==> src/rtl/control_logic.sv <==
// Interrupt-control core of an 8259A-compatible PIC: holds IMR/IRR/ISR and the vector
// base, resolves fixed priority, drives INT and runs the two-pulse 8086 INTA sequence.
module control_logic (
    input  logic       CLK,
    input  logic       RST,
    input  logic [2:0] WR_cur,
    input  logic       WR_flag,
    input  logic       RD_flag,
    input  logic       A0,
    input  logic [7:0] Ds,
    input  logic [7:0] IR,
    input  logic       INTA_n,
    output logic       INT,
    output logic [7:0] D_out,
    output logic       D_oe,
    output logic [1:0] fsm_state
);

    typedef enum logic [1:0] {
        IDLE = 2'b00,
        ACK1 = 2'b01,
        ACK2 = 2'b10
    } state_t;

    localparam logic [2:0] CMD_ICW1 = 3'b000;
    localparam logic [2:0] CMD_ICW2 = 3'b001;
    localparam logic [2:0] CMD_ICW3 = 3'b010;
    localparam logic [2:0] CMD_ICW4 = 3'b011;
    localparam logic [2:0] CMD_OCW1 = 3'b100;
    localparam logic [2:0] CMD_OCW2 = 3'b101;
    localparam logic [2:0] CMD_OCW3 = 3'b110;

    state_t     state, state_d;
    logic       wr_prev, inta_prev;
    logic [7:0] ir_prev;
    logic [7:0] imr, imr_d, irr, irr_d, isr, isr_d;
    logic [4:0] t_base, t_base_d;
    logic       ltim, ltim_d, aeoi, aeoi_d, sngl, sngl_d, ic4, ic4_d;
    logic       read_sel, read_sel_d, init_done, init_done_d;
    logic [2:0] lvl, lvl_d;
    logic       spurious, spurious_d;
    logic       int_d, doe_d;
    logic [7:0] dout_d;

    logic       wr_commit, inta_fall, inta_rise, icw1_commit;
    logic [7:0] pending, ack_set, aeoi_clr, eoi_clr;

    function automatic logic [2:0] lowest_idx(input logic [7:0] v);
        lowest_idx = 3'd7;
        for (int i = 7; i >= 0; i--) begin
            if (v[i]) lowest_idx = 3'(i);
        end
    endfunction

    // Strobes are level flags from the decode stage; a write takes effect once,
    // on the first cycle WR_flag is seen high, and INTA_n edges step the FSM.
    assign wr_commit   = WR_flag & ~wr_prev;
    assign icw1_commit = wr_commit && (WR_cur == CMD_ICW1);
    assign inta_fall   = ~INTA_n & inta_prev;
    assign inta_rise   = INTA_n & ~inta_prev;
    assign pending     = irr & ~imr;
    assign fsm_state   = state;

    always_comb begin
        state_d    = state;
        lvl_d      = lvl;
        spurious_d = spurious;
        ack_set    = '0;
        aeoi_clr   = '0;
        case (state)
            IDLE: begin
                if (inta_fall) begin
                    state_d = ACK1;
                    if (pending != 8'h00) begin
                        lvl_d      = lowest_idx(pending);
                        spurious_d = 1'b0;
                        ack_set    = 8'd1 << lowest_idx(pending);
                    end else begin
                        lvl_d      = 3'd7;
                        spurious_d = 1'b1;
                    end
                end
            end
            ACK1: begin
                if (inta_fall) state_d = ACK2;
            end
            ACK2: begin
                if (inta_rise) begin
                    state_d = IDLE;
                    if (aeoi && !spurious) aeoi_clr = 8'd1 << lvl;
                end
            end
            default: state_d = IDLE;
        endcase
        if (icw1_commit) state_d = IDLE;
    end

    always_comb begin
        eoi_clr = '0;
        if (wr_commit && (WR_cur == CMD_OCW2)) begin
            case (Ds[7:5])
                3'b001:  if (isr != 8'h00) eoi_clr = 8'd1 << lowest_idx(isr);
                3'b011:  eoi_clr = 8'd1 << Ds[2:0];
                default: eoi_clr = '0;
            endcase
        end
    end

    // EOI clears are applied before the acknowledge sets the new ISR bit.
    always_comb begin
        imr_d       = imr;
        t_base_d    = t_base;
        ltim_d      = ltim;
        aeoi_d      = aeoi;
        sngl_d      = sngl;
        ic4_d       = ic4;
        read_sel_d  = read_sel;
        init_done_d = init_done;
        irr_d       = ltim ? IR : ((irr & ~ack_set) | (IR & ~ir_prev));
        isr_d       = (isr & ~eoi_clr & ~aeoi_clr) | ack_set;
        if (wr_commit) begin
            case (WR_cur)
                CMD_ICW1: begin
                    ltim_d      = Ds[3];
                    sngl_d      = Ds[1];
                    ic4_d       = Ds[0];
                    imr_d       = '0;
                    irr_d       = '0;
                    isr_d       = '0;
                    read_sel_d  = 1'b0;
                    init_done_d = 1'b0;
                end
                CMD_ICW2: begin
                    t_base_d = Ds[7:3];
                    if (!init_done) init_done_d = sngl & ~ic4;
                end
                CMD_ICW3: begin
                    if (!init_done) init_done_d = ~ic4;
                end
                CMD_ICW4: begin
                    aeoi_d      = Ds[1];
                    init_done_d = 1'b1;
                end
                CMD_OCW1: imr_d = Ds;
                CMD_OCW3: if (Ds[1]) read_sel_d = Ds[0];
                default: ;
            endcase
        end
    end

    always_comb begin
        dout_d = D_out;
        doe_d  = 1'b0;
        if (state == ACK1 && inta_fall) begin
            dout_d = {t_base, lvl};
            doe_d  = 1'b1;
        end else if (state == ACK2) begin
            doe_d = inta_rise ? 1'b0 : D_oe;
        end else if (state == IDLE && RD_flag) begin
            doe_d  = 1'b1;
            dout_d = A0 ? imr : (read_sel ? isr : irr);
        end
        if (icw1_commit) doe_d = 1'b0;
    end

    assign int_d = init_done && (pending != 8'h00) &&
                   ((isr == 8'h00) || (lowest_idx(pending) < lowest_idx(isr)));

    always_ff @(posedge CLK) begin
        if (RST) begin
            state     <= IDLE;
            wr_prev   <= 1'b0;
            inta_prev <= 1'b1;
            ir_prev   <= '0;
            imr       <= 8'hFF;
            irr       <= '0;
            isr       <= '0;
            t_base    <= '0;
            ltim      <= 1'b0;
            aeoi      <= 1'b0;
            sngl      <= 1'b0;
            ic4       <= 1'b0;
            read_sel  <= 1'b0;
            init_done <= 1'b0;
            lvl       <= 3'd0;
            spurious  <= 1'b0;
            INT       <= 1'b0;
            D_out     <= '0;
            D_oe      <= 1'b0;
        end else begin
            state     <= state_d;
            wr_prev   <= WR_flag;
            inta_prev <= INTA_n;
            ir_prev   <= IR;
            imr       <= imr_d;
            irr       <= irr_d;
            isr       <= isr_d;
            t_base    <= t_base_d;
            ltim      <= ltim_d;
            aeoi      <= aeoi_d;
            sngl      <= sngl_d;
            ic4       <= ic4_d;
            read_sel  <= read_sel_d;
            init_done <= init_done_d;
            lvl       <= lvl_d;
            spurious  <= spurious_d;
            INT       <= int_d;
            D_out     <= dout_d;
            D_oe      <= doe_d;
        end
    end

endmodule

==> config.mk <==
export PLATFORM = ihp-sg13g2
export DESIGN_NAME = control_logic
export DESIGN_NICKNAME = d
export VERILOG_FILES = /design/src/rtl/control_logic.sv
export SDC_FILE = /design/constraint.sdc
export NUM_CORES = 1
export LEC_CHECK = 0
export BUFFER_PORTS_ARGS = -buffer_cell sg13g2_buf_2
export CAP_MARGIN = 20
export CORE_ASPECT_RATIO = 1.5
export CORE_UTILIZATION = 45
export DETAILED_ROUTE_END_ITERATION = 12
export PLACE_DENSITY = 0.66
export SLEW_MARGIN = 20
export SYNTH_ARGS = -nofsm -noshare
export SYNTH_HDL_FRONTEND = slang
export SYNTH_SLANG_ARGS = --single-unit
==> constraint.sdc <==
create_clock -name CLK -period 3.6 [get_ports CLK]
set_clock_uncertainty 0.2 [all_clocks]
set_input_delay 0 -clock CLK [delete_from_list [all_inputs] [get_ports CLK]]
set_output_delay 0 -clock CLK [all_outputs]
set_load 0.005 [all_outputs]
==> results.py <==
metrics = {
    "floorplan": {
        "coreArea_mm2": 0.01343,
        "die_x_um": 131.4,
        "start_util": 0.4673,
        "dieHeight_um": 179.6,
        "dieArea_mm2": 0.02360,
        "num_io_pins": 37,
        "tap_cells": 0,
        "rows": 37,
    },
    "routing": {
        "num_vias": 3376,
        "wl_um": 14090,
        "vias_per_cell": 5.851,
        "wl_metal3_um": 5296,
        "drc": 0,
        "dr_wl_metal4_um": 1233,
        "wire_per_inst_um": 24.41,
        "drt_pass1_iterations": 4,
        "drt-metal2-wl_um": 7555,
        "drt_iter0_drc": 196,
        "ant_nets": 0,
        "top_layer_used": "Metal5",
    },
    "synthesis": {
        "synth_xor_area_frac": 0.002314,
        "synth_comb_area_leader": "simple AND/OR/NAND/NOR gates",
        "synth_flop_cell": "dfrbpq_1",
        "synth.distinct_cells": 31,
        "netlist.area_leader.share": 0.4763,
        "netlist_top_cells_area": "dfrbpq_1, a21oi_1, nand2b_1, nor2b_1, nand2_1",
        "synth.yosys.seq_area_share": 0.4763,
        "synth_mux_area_frac": 0.005784,
        "syn_avg_cell_area_um2": 15.05,
        "synth_common_cells": "dfrbpq_1, a21oi_1, nand2b_1",
        "synth_compound_area_frac": 0.1659,
        "synthSimpleGateAreaFrac": 0.3132,
        "synth_area_mm2": 0.006274,
        "postSynthCellCount": 417,
        "yosys_warnings": 1,
        "yosysMostFrequentCell": "dfrbpq_1",
        "netlist.top_cell.by_area": "dfrbpq_1",
        "ys_seq_elements": 61,
    },
    "clock_network": {
        "clkTransAtPathRegs_ns": 0.03,
        "clock_sinks": 61,
        "htreeDepth": 4,
        "cts_root_buf": "buf_8",
        "numCtsBuffers": 17,
        "clk_path_buf_depth": 2,
        "clkLatencyLatePin_ns": 0.30,
        "cts_tree": "done",
        "cts_setup_buffers": 0,
        "cts_resized": 0,
    },
    "finish": {
        "antenna_cells": 0,
        "drive_above_1_share": 0.1109,
        "syn2layout_area_growth_pct": 34.82,
        "num-nets-final": 601,
        "final_util": 0.6300,
    },
    "job": {
        "maxCapViolations": 0,
    },
    "sta": {
        "fin_crit_ns": 1.526,
        "final-max-slew-violation-count": 0,
        "setup_tns_ns": 0,
        "slew_headroom": 0.8592,
        "worst_slew_pin_slew_ns": 0.3531,
        "rsz0062_at_grt": "false",
        "setup_ws_ns": 2.074,
        "hold_viol": 0,
        "max_clock_freq_mhz": 655.4,
        "drv_fanout": 1,
        "setup_viol": 0,
        "timing.final.crit_share": 0.4238,
    },
    "setup_path": {
        "path_max_fanout": 6,
        "worstPathRequired_ns": 3.56,
        "max_stage_delay_ns": 0.41,
        "path_class": "input pin to flip-flop",
        "crit_slowest_cell": "dlygate4sd3_1",
        "worstPathArrival_ns": 1.49,
        "crit_chain": "dlygate4sd3_1 -> buf_2 -> buf_1 -> buf_1 -> nor4_2 -> nand2_1 -> dlygate4sd3_1 -> a21oi_1",
        "end_kind": "flip-flop",
        "startpoint_type": "input pin",
    },
    "outcome": {
        "violations": "max-fanout violations",
        "outcome": "finished, violations left",
    },
    "place": {
        "pre_cts_ws_ns": 2.104,
        "io_buffers": 36,
        "gp_congestion": 0.5522,
        "hpwlAfterDp_um": 10670,
    },
    "pwr": {
        "peakVddDrop_uv": 2318,
        "power-per-cell-area_mw_per_mm2": 241.9,
        "p_leak_nw": 363.8,
    },
    "grt": {
        "grt.total_usage": 0.08633,
        "antenna_found_initial": 0,
        "first_global_vias": 3440,
        "grt_max_degree": 17,
        "grt_pass1_wl_um": 22060,
        "grt_overflow": 0,
    },
    "worst_hold_path": {
        "holdCritPathClass": "input pin to flip-flop",
    },
}
## metrics by stage
stage	hold slack [ns]	power, mW	instances	cell area (µm²)
global placement	-0.03699	1.110	519	7073
finish	0.07274	2.046	577	8459
global route	0.06404	2.110	577	8459
floorplan	-0.1099	1.062	477	6710
detailed placement	-0.03458	1.113	519	7073
CTS	0.04812	2.057	577	8459
## repair_timing
action / CTS / global route
hold buffers: 38 / 0
endpoints found under the setup margin: 0 / 0
hold endpoints to repair: 60 / 0
## per-layer routing
layer   track usage  vias up
Metal4      0.01251        2
Metal5            0        -
Metal1            -     1750
Metal3       0.1128      141
Metal2       0.2405     1483
## sequential cells by signal (all words and copies together) (netlist names), 2 cells and up
signal     flops
fsm_state      2
D_out          8
isr            8
t_base         5
lvl            3
imr            8
ir_prev        8
irr            8
## power breakdown
group          switching, mW  internal, mW
clock                  0.248         0.666
sequential            0.0194         0.948
combinational         0.0808        0.0832
## kinds of logic after synthesis
kind of cell	Yosys count
buffers and inverters	34
XOR/XNOR	1
other	1
AND/OR/NAND/NOR	214
multiplexers	2
AO/OA/AOI/OAI	104
flip-flops	61
## worst paths after layout
check                                             from                endpoint  slack (ns)  cells after the start
worst max-delay path                         WR_cur[2]  t_base[1]$_SDFFE_PP0P_        2.07                      8
worst min-delay path                            INTA_n    inta_prev$_SDFF_PP1_        0.07                      3
worst max register to register      wr_prev$_SDFF_PP0_  t_base[1]$_SDFFE_PP0P_        2.10                      6
worst min register to register  init_done$_SDFFE_PP0P_  init_done$_SDFFE_PP0P_        0.09                      2
## final cells by class
type	count	area [µm²]
Multi-Input combinational cell	321	3057
Clock inverter	3	16.33
Clock buffer	17	749.3
Timing Repair Buffer	96	1107
Inverter	18	97.98
Sequential cell	61	2988
Tie cell	61	442.7
Fill cell	705	4968
## cells in the final DEF, fill, tap and decap left out, types with 3 or more instances in the layout
cell type / synthesis / layout
nor2b_2: 4 / 4
nand2_1: 34 / 34
tiehi: 1 / 61
nand3b_1: 11 / 11
buf_2: 4 / 36
nand2b_1: 37 / 37
buf_1: 12 / 22
a21o_1: 6 / 6
dfrbpq_1: 61 / 61
or3_1: 3 / 3
nand4_1: 4 / 4
a22oi_1: 21 / 21
dlygate4sd3_1: 0 / 38
nor4_2: 3 / 3
inv_1: 18 / 21
nor4_1: 6 / 6
a21oi_1: 45 / 45
nor3_1: 9 / 9
a221oi_1: 7 / 7
buf_16: 0 / 16
o21ai_1: 25 / 25
nand3_1: 12 / 12
nor2b_1: 36 / 36
or2_1: 8 / 8
and2_1: 8 / 8
nor2_1: 34 / 34
## critical path: cells and delay by family
kind                   cells  cell delay [ns]
and+or+nand+nor            2             0.28
buffers and inverters      5             1.14
AOI/OAI and AO/OA          1             0.07
Note: power is estimated with default switching activity, not from simulation.
